===== config.mk =====
export PLATFORM = ihp-sg13g2
export DESIGN_NAME = bp_update_unit
export DESIGN_NICKNAME = d
export VERILOG_FILES = /design/src/rtl/bp_pkg.sv /design/src/rtl/bp_meta_fifo.sv /design/src/rtl/bp_update_unit.sv
export SDC_FILE = /design/constraint.sdc
export NUM_CORES = 1
export LEC_CHECK = 0
export BUFFER_PORTS_ARGS = -buffer_cell sg13g2_buf_1
export CAP_MARGIN = 25
export CORE_UTILIZATION = 47
export DETAILED_ROUTE_END_ITERATION = 12
export HOLD_SLACK_MARGIN = 0.1
export PLACE_DENSITY = 0.69
export SKIP_LAST_GASP = 1
export SYNTH_ARGS = -nofsm -noshare
export SYNTH_HDL_FRONTEND = slang
export SYNTH_SLANG_ARGS = --single-unit

===== constraint.sdc =====
create_clock -name clk -period 1.75 [get_ports clk]
set_clock_uncertainty 0.15 [all_clocks]
set_input_delay 0 -clock clk [delete_from_list [all_inputs] [get_ports clk]]
set_output_delay 0 -clock clk [all_outputs]
set_load 0.01 [all_outputs]

===== src/rtl/bp_pkg.sv =====
// Shared types and counter helpers for the pattern-history-table update path.
package bp_pkg;

    localparam int IDX_W  = 4;
    localparam int CTR_W  = 2;
    localparam int DEPTH  = 4;
    localparam int STAT_W = 16;
    localparam int PTR_W  = $clog2(DEPTH);
    localparam int CNT_W  = $clog2(DEPTH) + 1;

    typedef logic [IDX_W-1:0] idx_t;
    typedef logic [CTR_W-1:0] ctr_t;

    typedef struct packed {
        idx_t index;
        logic sel;
        ctr_t counter;
    } bp_entry_t;

    localparam ctr_t CTR_MAX = '1;

    // Saturating increment toward strongly-taken.
    function automatic ctr_t sat_inc(input ctr_t c);
        return (c == CTR_MAX) ? c : c + ctr_t'(1);
    endfunction

    // Saturating decrement toward strongly-not-taken.
    function automatic ctr_t sat_dec(input ctr_t c);
        return (c == '0) ? c : c - ctr_t'(1);
    endfunction

    // The counter MSB is the taken/not-taken prediction.
    function automatic logic pred_taken(input ctr_t c);
        return c[CTR_W-1];
    endfunction

endpackage


===== src/rtl/bp_meta_fifo.sv =====
// In-order FIFO of in-flight branch metadata; clear wins over a same-cycle push.
module bp_meta_fifo
    import bp_pkg::*;
(
    input  logic             clk,
    input  logic             rst,
    input  logic             push,
    input  bp_entry_t        push_data,
    input  logic             pop,
    input  logic             clear,
    output bp_entry_t        head,
    output logic [CNT_W-1:0] count,
    output logic             full,
    output logic             empty
);

    logic [PTR_W-1:0] wr_ptr_q, wr_ptr_d;
    logic [PTR_W-1:0] rd_ptr_q, rd_ptr_d;
    logic [CNT_W-1:0] count_q, count_d;
    bp_entry_t        mem_q [DEPTH];
    bp_entry_t        mem_d [DEPTH];

    logic do_push;
    logic do_pop;

    assign full    = (count_q == CNT_W'(DEPTH));
    assign empty   = (count_q == '0);
    assign count   = count_q;
    assign head    = mem_q[rd_ptr_q];
    // A full FIFO drops the push even if a pop frees a slot this cycle.
    assign do_push = push && !full && !clear;
    assign do_pop  = pop && !empty;

    // Next-state for pointers, occupancy and storage.
    always_comb begin
        wr_ptr_d = wr_ptr_q;
        rd_ptr_d = rd_ptr_q;
        count_d  = count_q;
        mem_d    = mem_q;
        if (do_push) begin
            mem_d[wr_ptr_q] = push_data;
        end
        if (clear) begin
            wr_ptr_d = '0;
            rd_ptr_d = '0;
            count_d  = '0;
        end else begin
            if (do_push) wr_ptr_d = wr_ptr_q + 1'b1;
            if (do_pop)  rd_ptr_d = rd_ptr_q + 1'b1;
            if (do_push && !do_pop)      count_d = count_q + CNT_W'(1);
            else if (!do_push && do_pop) count_d = count_q - CNT_W'(1);
        end
    end

    // Pointer and occupancy registers.
    always_ff @(posedge clk) begin
        if (rst) begin
            wr_ptr_q <= '0;
            rd_ptr_q <= '0;
            count_q  <= '0;
        end else begin
            wr_ptr_q <= wr_ptr_d;
            rd_ptr_q <= rd_ptr_d;
            count_q  <= count_d;
        end
    end

    // Entry storage.
    // NOTE: storage is deliberately not reset; count gates every read, so stale
    // contents are never observed and the array can map to plain registers/RAM.
    always_ff @(posedge clk) begin
        mem_q <= mem_d;
    end

endmodule


===== src/rtl/bp_update_unit.sv =====
// Write side of the 2-bit pattern history tables: pops branch metadata on resolve,
// computes the saturated counter, drives the table write port and keeps statistics.
module bp_update_unit
    import bp_pkg::*;
(
    input  logic              clk,
    input  logic              rst,
    input  logic              push_valid,
    input  logic [IDX_W-1:0]  push_index,
    input  logic              push_sel,
    input  logic [CTR_W-1:0]  push_counter,
    output logic              push_ready,
    input  logic              resolve_valid,
    input  logic              resolve_taken,
    input  logic              flush,
    output logic              update,
    output logic [IDX_W-1:0]  index_ex,
    output logic              sel,
    output logic [CTR_W-1:0]  counter_out,
    output logic              T,
    output logic              mispredict,
    output logic [CNT_W-1:0]  fifo_count,
    output logic [STAT_W-1:0] branch_cnt,
    output logic [STAT_W-1:0] mispred_cnt,
    output logic              underflow_err
);

    bp_entry_t        head;
    logic             fifo_full;
    logic             fifo_empty;
    logic             pop_fire;
    logic             mis_now;
    logic             fifo_clear;
    ctr_t             next_ctr;

    logic              update_q, update_d;
    idx_t              index_q, index_d;
    logic              sel_q, sel_d;
    ctr_t              ctr_q, ctr_d;
    logic              t_q, t_d;
    logic              mis_q, mis_d;
    logic [STAT_W-1:0] bcnt_q, bcnt_d;
    logic [STAT_W-1:0] mcnt_q, mcnt_d;
    logic              uf_q, uf_d;

    assign pop_fire   = resolve_valid && !fifo_empty;
    assign mis_now    = pop_fire && (pred_taken(head.counter) != resolve_taken);
    // Everything behind a mispredicted branch is wrong-path; flush squashes all too.
    assign fifo_clear = flush || mis_now;
    assign next_ctr   = resolve_taken ? sat_inc(head.counter) : sat_dec(head.counter);

    bp_meta_fifo u_fifo (
        .clk       (clk),
        .rst       (rst),
        .push      (push_valid),
        .push_data ('{index: push_index, sel: push_sel, counter: push_counter}),
        .pop       (pop_fire),
        .clear     (fifo_clear),
        .head      (head),
        .count     (fifo_count),
        .full      (fifo_full),
        .empty     (fifo_empty)
    );

    assign push_ready    = !fifo_full;
    assign update        = update_q;
    assign index_ex      = index_q;
    assign sel           = sel_q;
    assign counter_out   = ctr_q;
    assign T             = t_q;
    assign mispredict    = mis_q;
    assign branch_cnt    = bcnt_q;
    assign mispred_cnt   = mcnt_q;
    assign underflow_err = uf_q;

    // Table-write, statistics and error next-state; write fields hold between pops.
    always_comb begin
        // NOTE: every combinational output gets a default first so no latch is inferred.
        update_d = 1'b0;
        mis_d    = 1'b0;
        index_d  = index_q;
        sel_d    = sel_q;
        ctr_d    = ctr_q;
        t_d      = t_q;
        bcnt_d   = bcnt_q;
        mcnt_d   = mcnt_q;
        uf_d     = uf_q;
        if (pop_fire) begin
            update_d = 1'b1;
            mis_d    = mis_now;
            index_d  = head.index;
            sel_d    = head.sel;
            ctr_d    = next_ctr;
            t_d      = resolve_taken;
            bcnt_d   = bcnt_q + 1'b1;
            if (mis_now) mcnt_d = mcnt_q + 1'b1;
        end else if (resolve_valid) begin
            uf_d = 1'b1;
        end
    end

    // Output, statistics and sticky-error registers.
    always_ff @(posedge clk) begin
        // NOTE: sequential state uses non-blocking assignments so every flop samples
        // pre-edge values regardless of statement order.
        if (rst) begin
            update_q <= 1'b0;
            index_q  <= '0;
            sel_q    <= 1'b0;
            ctr_q    <= '0;
            t_q      <= 1'b0;
            mis_q    <= 1'b0;
            bcnt_q   <= '0;
            mcnt_q   <= '0;
            uf_q     <= 1'b0;
        end else begin
            update_q <= update_d;
            index_q  <= index_d;
            sel_q    <= sel_d;
            ctr_q    <= ctr_d;
            t_q      <= t_d;
            mis_q    <= mis_d;
            bcnt_q   <= bcnt_d;
            mcnt_q   <= mcnt_d;
            uf_q     <= uf_d;
        end
    end

endmodule


==> run metrics, run 1 <==
H-tree levels=4; Seq/Total Area, Yosys=0.552; failing checks=fanout limit; WP data arrival=1.70 ns; #FFs+latches synth=78; core box area=14200 µm²; area of the multi-input gates=2880 µm²; largest net degree at the start of global routing=17; # clock sinks=78; # diodes=0; Buf/Inv on CP=1; Peak supply drop=4.97 mV; clk buf depth=2; max-slew violation count=0; Die W=156 µm; Leak=386 nW; setup tns final=0 ns; total of max-cap violations=0; CTS tree=done; Cell Rows=31; Num CTS Buffers=17; Synth warnings=1; initial antenna violation count=0; post-route cell area=8600 µm²; top cells by area, synth=dfrbpq_1 55%, mux2_1 8.4%, nor2_1 3.9%; Tap Count=0; I/O pin count=60; Netlist cell types=30; first-pass GRT wire length=18200 µm; worst slack at placement=0.116 ns; pwr dens=462 nW/µm²; Initial Util=0.489; CP Max Fanout=7; commonest cells after routing, fill and taps aside=84 x buf_1, 78 x dfrbpq_1, 78 x tiehi; Syn Inst Count=346; total global routing overflow=0; Gates resized, CTS repair=0; worst-margin pin slew=0.347 ns; Via density=5.28; Most common cell on crit path=mux2_2; Skew-Pair Late Insertion Delay=0.33 ns; Layout fillers=753; Post-Syn Area=6930 µm²; CP Class=flip-flop to flip-flop; Die Span Y=156 µm; share of post-route cells with drive strength above 1=0.0493; worst-path cell chain=mux2_2 -> mux2_2 -> nor3_2 -> buf_1 -> nand4_1 -> mux2_1; drt initial violations=120; fin nets=540; endpoint class of the critical path=flip-flop; number of global-route vias before repair=2925; Avg Cell Area, Syn=20.0 µm²; routability cong.=0.462; Routed Antenna Nets=0; gr usage total=0.0653; status=complete, but fails checks; vias post-DR=2781; Clock transition at path regs=0.03 ns; relative slew slack=0.862; family with the most delay on the worst path=multiplexers; RSZ-0062 raised after global routing=false; final worst slack=0.104 ns; FF/Latch Area=3820 µm²; die area=24500 µm²; max-fanout violation count=1; Req. time, crit path=1.81 ns; DP HPWL=8580 µm; Synth area leader=dfrbpq_1; commonest non-fill, non-tap cell in the layout=buf_1; first-pass iteration count of the detailed router=4; DRC Markers=0; CTS Root Cell=buf_4; proportion of netlist area held by the largest area contributor=0.552; Area Growth Syn to Fin=24.1%; min Tclk post-route=1.65 ns; Final Cycle Share=0.940; final wirelength=11300 µm; startpoint types=flip-flop; final hold violations=0; dpl cell area=7950 µm²; fmax=0.608 GHz; Hold Crit Class=primary input to flip-flop; crit path max-delay cell type=dfrbpq_1; final setup vio count=0; wire per inst=21.4 µm; critical path's largest stage delay=0.24 ns; IO buf count=59
==> routing by layer <==
metal,vias to the layer above,global-route usage,wire length (µm)
Metal5,-,0,0
Metal4,0,0,114
Metal3,26,0.0991,4700
Metal2,1197,0.170,6450
Metal1,1558,-,-
==> repair_timing <==
item / CTS / global route
hold endpoints to repair: 71 / 0
setup buffers: 0 / 0
hold buffers: 15 / 0
==> layout make-up <==
class / instances / share of cell area
Timing Repair Buffer: 99 / 0.0994
Inverter: 14 / 0.00886
Tie cell: 78 / 0.0658
Sequential cell: 78 / 0.444
Clock buffer: 17 / 0.0456
Clock inverter: 2 / 0.00127
Multi-Input combinational cell: 239 / 0.335
==> power breakdown <==
part | internal, W | switching, W
Combinational | 0.000130 | 0.000108
Sequential | 0.00255 | 0.0000417
Clock | 0.000690 | 0.000447
==> worst register-to-register path: stages (launching register included) <==
cell      delay, ns
dfrbpq_1       0.24
mux2_2         0.23
mux2_2         0.20
nor3_2         0.24
buf_1          0.17
nand4_1        0.15
mux2_1         0.16
==> stage by stage <==
stage | hold WS [ns] | total power [W] | utilization | instances
floorplan | -0.0208 | 0.00278 | - | 423
global placement | 0.0659 | 0.00283 | 0.561 | 493
detailed placement | 0.0636 | 0.00284 | 0.561 | 493
CTS | 0.112 | 0.00400 | 0.607 | 527
global route | 0.107 | 0.00410 | 0.607 | 527
finish | 0.127 | 0.00397 | 0.607 | 527
==> sequential cells by signal (all words and copies together) (netlist names) <==
signal and count:
update 1, underflow_err 1, branch_cnt 16, counter_out 2
u_fifo.mem_q 28, index_ex 4, mispredict 1, T 1
mispred_cnt 16, sel 1, u_fifo.count 3, u_fifo.rd_ptr_q 2
u_fifo.wr_ptr_q 2
==> worst paths after layout <==
| path | slack [ns] | end | depth (start not counted) | from |
|---|---|---|---|---|
| hold reg to reg | 0.14 | underflow_err | 2 | underflow_err |
| hold / removal | 0.13 | u_fifo.mem_q[7] | 3 | push_counter[0] |
| setup / recovery | 0.10 | mispred_cnt[3] | 6 | u_fifo.rd_ptr_q[0] |
| setup reg to reg | 0.10 | mispred_cnt[3] | 6 | u_fifo.rd_ptr_q[0] |
==> cells by family (layout without fill, tap and decap cells) <==
family | after synthesis | after routing | share of synthesized area
AO/OA/AOI/OAI | 29 | 29 | 0.0388
XOR/XNOR | 31 | 31 | 0.0650
buffers and inverters | 28 | 132 | 0.0317
flip-flops | 78 | 78 | 0.552
multiplexers | 42 | 42 | 0.128
other | 1 | 78 | 0.00105
AND/OR/NAND/NOR | 137 | 137 | 0.184
==> Yosys cell counts <==
library cell and instances:
nor4_1 6, and4_1 5, nor3_2 1, a221oi_1 1
a21oi_1 20, mux2_1 32, xor2_1 13, nand2_1 30
xnor2_1 18, or2_1 3, mux2_2 4, o21ai_1 8
and2_1 3, buf_2 2, inv_1 14, dfrbpq_1 78
and3_1 1, nor2b_1 7, nand2b_1 5, buf_16 1
or3_1 5, mux4_1 6, or4_1 2, nand4_1 12
nor3_1 6, tiehi 1, nor2_1 37, nand3_1 10
nor4_2 4, buf_1 11
No activity file was read; power rests on OpenSTA's default activity.
==> run 2: changes to the inputs <==
--- a/config.mk
+++ b/config.mk
@@ -7,10 +7,10 @@
 export LEC_CHECK = 0
 export BUFFER_PORTS_ARGS = -buffer_cell sg13g2_buf_1
 export CAP_MARGIN = 25
-export CORE_UTILIZATION = 47
+export CORE_UTILIZATION = 57
 export DETAILED_ROUTE_END_ITERATION = 12
 export HOLD_SLACK_MARGIN = 0.1
-export PLACE_DENSITY = 0.69
+export PLACE_DENSITY = 0.82
 export SKIP_LAST_GASP = 1
 export SYNTH_ARGS = -nofsm -noshare
 export SYNTH_HDL_FRONTEND = slang
==> run 2 against run 1 <==
  * The run still ends with fanout limit unresolved
  * Largest cell class unchanged
  * Register-to-register slack improved by 0.06 ns
  * Critical path type unchanged
  * Worst hold slack worse by 0.0051 ns
  * Critical endpoint is now u_fifo.mem_q[27]
  * Die area shrank 14%
  * Clock-buffer cell count unchanged
  * Cell count shrank 0.57%
==> run metrics, run 2 (same netlist as run 1, synthesis figures left out) <==
status=complete, but fails checks; failing checks=fanout limit; I/O pin count=60; initial antenna violation count=0; clk buf depth=2; Area Growth Syn to Fin=24.5%; reg2reg start=u_fifo.rd_ptr_q[0]; final wirelength=11800 µm; Gates resized, CTS repair=0; final setup vio count=0; commonest cells after routing, fill and taps aside=79 x buf_1, 78 x dfrbpq_1, 78 x tiehi; die area=21100 µm²; DP HPWL=9040 µm; # clock sinks=78; H-tree levels=4; Layout fillers=495; number of global-route vias before repair=2925; non-filler instance count after layout=524; area of the multi-input gates=2880 µm²; max-slew violation count=0; Leak=237 nW; largest net degree at the start of global routing=17; endpoint class of the critical path=flip-flop; Peak supply drop=7.39 mV; CP Max Fanout=7; commonest non-fill, non-tap cell in the layout=buf_1; total of max-cap violations=0; total global routing overflow=0; fin nets=537; WP data arrival=1.65 ns; Hold Crit Class=primary input to flip-flop; critical path's largest stage delay=0.30 ns; crit path max-delay cell type=nor3_2; Die Span Y=145 µm; startpoint types=flip-flop; Critical path origin=u_fifo.rd_ptr_q[0]; Final Cycle Share=0.906; CP Class=flip-flop to flip-flop; wire per inst=22.4 µm; routability cong.=0.481; Clock transition at path regs=0.03 ns; IO buf count=59; DRC Markers=0; Most common cell on crit path=mux2_2; CTS Root Cell=buf_4; largest reg by FF count=u_fifo.mem_q; fmax=0.631 GHz; HP Start=push_index[3]; Num CTS Buffers=17; core box area=11600 µm²; final hold violations=0; Initial Util=0.595; Req. time, crit path=1.81 ns; Skew-Pair Late Insertion Delay=0.33 ns; worst slack at placement=-0.00986 ns; max-fanout violation count=1; worst hold slack=0.122 ns; min Tclk post-route=1.59 ns; final worst slack=0.165 ns; gr usage total=0.0780; family with the most delay on the worst path=multiplexers; Routed Antenna Nets=0; Die W=145 µm; share of post-route cells with drive strength above 1=0.0573; worst-margin pin slew=0.318 ns; dpl cells=487; Cell Rows=28; max FFs per register=28; CTS tree=done; vias post-DR=2834; first-pass iteration count of the detailed router=4; FF/Latch Area=3820 µm²; Via density=5.41; Buf/Inv on CP=1; RSZ-0062 raised after global routing=false; worst-path cell chain=mux2_2 -> mux2_2 -> nor3_2 -> nor4_2 -> buf_8 -> mux2_1; first-pass GRT wire length=18700 µm; Tap Count=0; drt initial violations=134; relative slew slack=0.873; pwr dens=461 nW/µm²; # diodes=0
[run 2: through the flow]
step                TNS [ns]  instance area [µm²]   util  power (W)
global route               0                 8630  0.741    0.00410
global placement           0                 7910  0.680    0.00283
floorplan                  0                 7490      -    0.00278
finish                     0                 8630  0.741    0.00398
detailed placement   -0.0297                 7910  0.680    0.00284
CTS                        0                 8550  0.735    0.00399
[run 2: worst min-delay path, cell delays in order]
cell	delay [ns]
dlygate4sd3_1	0.36
buf_1	0.10
mux2_1	0.12
[run 2: path summary, 6_finish.rpt]
check	to	slack, ns	depth (start not counted)
min	u_fifo.mem_q[6]	0.12	3
max reg2reg	u_fifo.mem_q[27]	0.16	6
min reg2reg	T	0.15	2
max	u_fifo.mem_q[27]	0.16	6
[run 2: metal layers]
| layer | track usage | wire length, µm |
|---|---|---|
| Metal5 | 0 | 0 |
| Metal4 | 0.00218 | 454 |
| Metal3 | 0.108 | 4520 |
| Metal2 | 0.216 | 6780 |
[run 2: where the power goes]
group          internal (W)  switching (W)
logic              0.000131       0.000113
clock network      0.000691       0.000448
registers           0.00255      0.0000418
[run 2: cell type report]
cell class,count,area share
clock buffers,17,0.0454
repair buffers,96,0.102
clock inverters,2,0.00126
inverters,14,0.00883
multi-input cells,239,0.334
tie cells,78,0.0656
flip-flops and latches,78,0.443
[run 2: timing repair]
action | in CTS | in global routing
hold endpoints to repair | 68 | 0
endpoints found under the setup margin | 7 | 15
hold buffers | 13 | 0
setup buffers | 2 | 3
pin swaps | 1 | 3
==> run 3: changes to the inputs <==
--- a/config.mk
+++ b/config.mk
@@ -7,10 +7,10 @@
 export LEC_CHECK = 0
 export BUFFER_PORTS_ARGS = -buffer_cell sg13g2_buf_1
 export CAP_MARGIN = 25
-export CORE_UTILIZATION = 57
+export CORE_UTILIZATION = 55
 export DETAILED_ROUTE_END_ITERATION = 12
 export HOLD_SLACK_MARGIN = 0.1
-export PLACE_DENSITY = 0.82
+export PLACE_DENSITY = 0.79
 export SKIP_LAST_GASP = 1
 export SYNTH_ARGS = -nofsm -noshare
 export SYNTH_HDL_FRONTEND = slang
==> run 3 against run 2 <==
  * The flow still finishes with violations (fanout limit)
  * Sequential power barely moved
  * Worst hold slack improved by 0.0053 ns
  * Clock power barely moved
  * Setup slack got worse by 0.0068 ns
  * Clock-buffer cell count did not move
  * Die area rose by 2.8%
  * Non-clock buffer count rose by 3
  * Critical endpoint is now u_fifo.mem_q[2]
  * Largest cell class unchanged
  * Largest power group unchanged
==> run metrics, run 3 (same netlist as run 1, synthesis figures left out) <==
wire per inst=21.5 µm; clk buf depth=2; worst slack at placement=0.00598 ns; Switch Pwr=0.000589 W; status=complete, but fails checks; Die Span Y=147 µm; IO buf count=59; Num CTS Buffers=17; Layout fillers=532; Req. time, crit path=1.81 ns; startpoint types=flip-flop; final wirelength=11300 µm; CP Max Fanout=7; vias post-DR=2807; Critical path origin=u_fifo.rd_ptr_q[0]; CP Class=flip-flop to flip-flop; Worst setup endpoint=u_fifo.mem_q[2]; Final Cycle Share=0.910; relative slew slack=0.863; total of max-cap violations=0; worst r2r dst=u_fifo.mem_q[2]; Core Util, Final=0.706; # clock sinks=78; Area Growth Syn to Fin=25.0%; share of post-route cells with drive strength above 1=0.0569; register share of total power=0.654; H-tree levels=4; largest reg by FF count=u_fifo.mem_q; die area=21700 µm²; Pint=0.00338 W; DRC Markers=0; final hold violations=0; reg2reg start=u_fifo.rd_ptr_q[0]; Initial Util=0.565; final worst slack=0.158 ns; total global routing overflow=0; min Tclk post-route=1.59 ns; Hold Crit Class=primary input to flip-flop; Clock transition at path regs=0.03 ns; worst-margin pin slew=0.343 ns; CTS tree=done; max-slew violation count=0; WP data arrival=1.65 ns; Routed Antenna Nets=0; first-pass iteration count of the detailed router=4; setup tns final=0 ns; clock share of power=0.285; Via density=5.33; fmax=0.628 GHz; endpoint class of the critical path=flip-flop; pwr dens=458 nW/µm²; largest net degree at the start of global routing=17; fin nets=540; max-fanout violation count=1; final setup vio count=0; R2R setup slack=0.16 ns; Cell Rows=29; DP HPWL=8570 µm; Tap Count=0; Gates resized, CTS repair=0; commonest cells after routing, fill and taps aside=81 x buf_1, 78 x dfrbpq_1, 78 x tiehi; Die W=147 µm; CTS Root Cell=buf_4; max FFs per register=28; gr usage total=0.0734; Gate power share=0.061; Peak supply drop=6.69 mV; initial antenna violation count=0; r2r worst-path depth=6; RSZ-0062 raised after global routing=false; # diodes=0; Switching Fraction=0.148; Skew-Pair Late Insertion Delay=0.33 ns; Final Power=0.00396 W; failing checks=fanout limit; first-pass GRT wire length=18100 µm; commonest non-fill, non-tap cell in the layout=buf_1; drt initial violations=139; routability cong.=0.463; I/O pin count=60; core box area=12300 µm²; Leak=278 nW; number of global-route vias before repair=2824
## run 3: worst max-delay path: stages (launching register included)
cell and delay (ns):
dfrbpq_1 0.21, mux2_2 0.21, mux2_2 0.20, nor3_2 0.30, nor4_2 0.14, buf_8 0.12
mux2_1 0.14
## run 3: how the worst min path moves through the flow
stage                    start                to  slack [ns]  depth (start not counted)
6_report       push_counter[0]   u_fifo.mem_q[7]        0.13                          3
2_1_floorplan  push_counter[0]   u_fifo.mem_q[0]       -0.02                          1
3_5_place_dp               rst     branch_cnt[2]        0.07                          2
3_3_place_gp               rst     branch_cnt[3]        0.07                          2
5_1_grt          push_index[2]  u_fifo.mem_q[12]        0.12                          3
4_1_cts               push_sel  u_fifo.mem_q[23]        0.12                          3
## run 3: layer usage
layer   up-vias  global-route usage  wire length [µm]
Metal4        0             0.00106               194
Metal1     1552                   -                 -
Metal2     1215               0.201              6700
Metal3       40               0.103              4420
Metal5        -                   0                 0
## run 3: repair_timing
| item | 4_1_cts | 5_1_grt |
|---|---|---|
| hold buffers | 14 | 0 |
| hold endpoints to repair | 74 | 0 |
| endpoints found under the setup margin | 0 | 28 |
| setup buffers | 0 | 4 |
## run 3: through the flow
stage          hold slack [ns]  cells  cell area (µm²)
2_1_floorplan          -0.0208    423             7490
3_3_place_gp            0.0652    490             7930
3_5_place_dp            0.0690    490             7930
4_1_cts                  0.117    523             8560
5_1_grt                  0.122    527             8660
6_report                 0.127    527             8660
## run 3: layout make-up
cell class,count,area [µm²],area share
Clock buffer,17,392,0.0453
Multi-Input combinational cell,239,2880,0.333
Sequential cell,78,3820,0.441
Clock inverter,2,10.9,0.00126
Inverter,14,76.2,0.00880
Timing Repair Buffer,99,911,0.105
Tie cell,78,566,0.0654
## run 3: power by group through the flow
stage / registers (W) / clock network, W / logic (W)
6_report: 0.00259 / 0.00113 / 0.000241
5_1_grt: 0.00260 / 0.00122 / 0.000269
4_1_cts: 0.00260 / 0.00115 / 0.000235
3_3_place_gp: 0.00262 / 0 / 0.000211
2_1_floorplan: 0.00261 / 0 / 0.000170
3_5_place_dp: 0.00262 / 0 / 0.000217
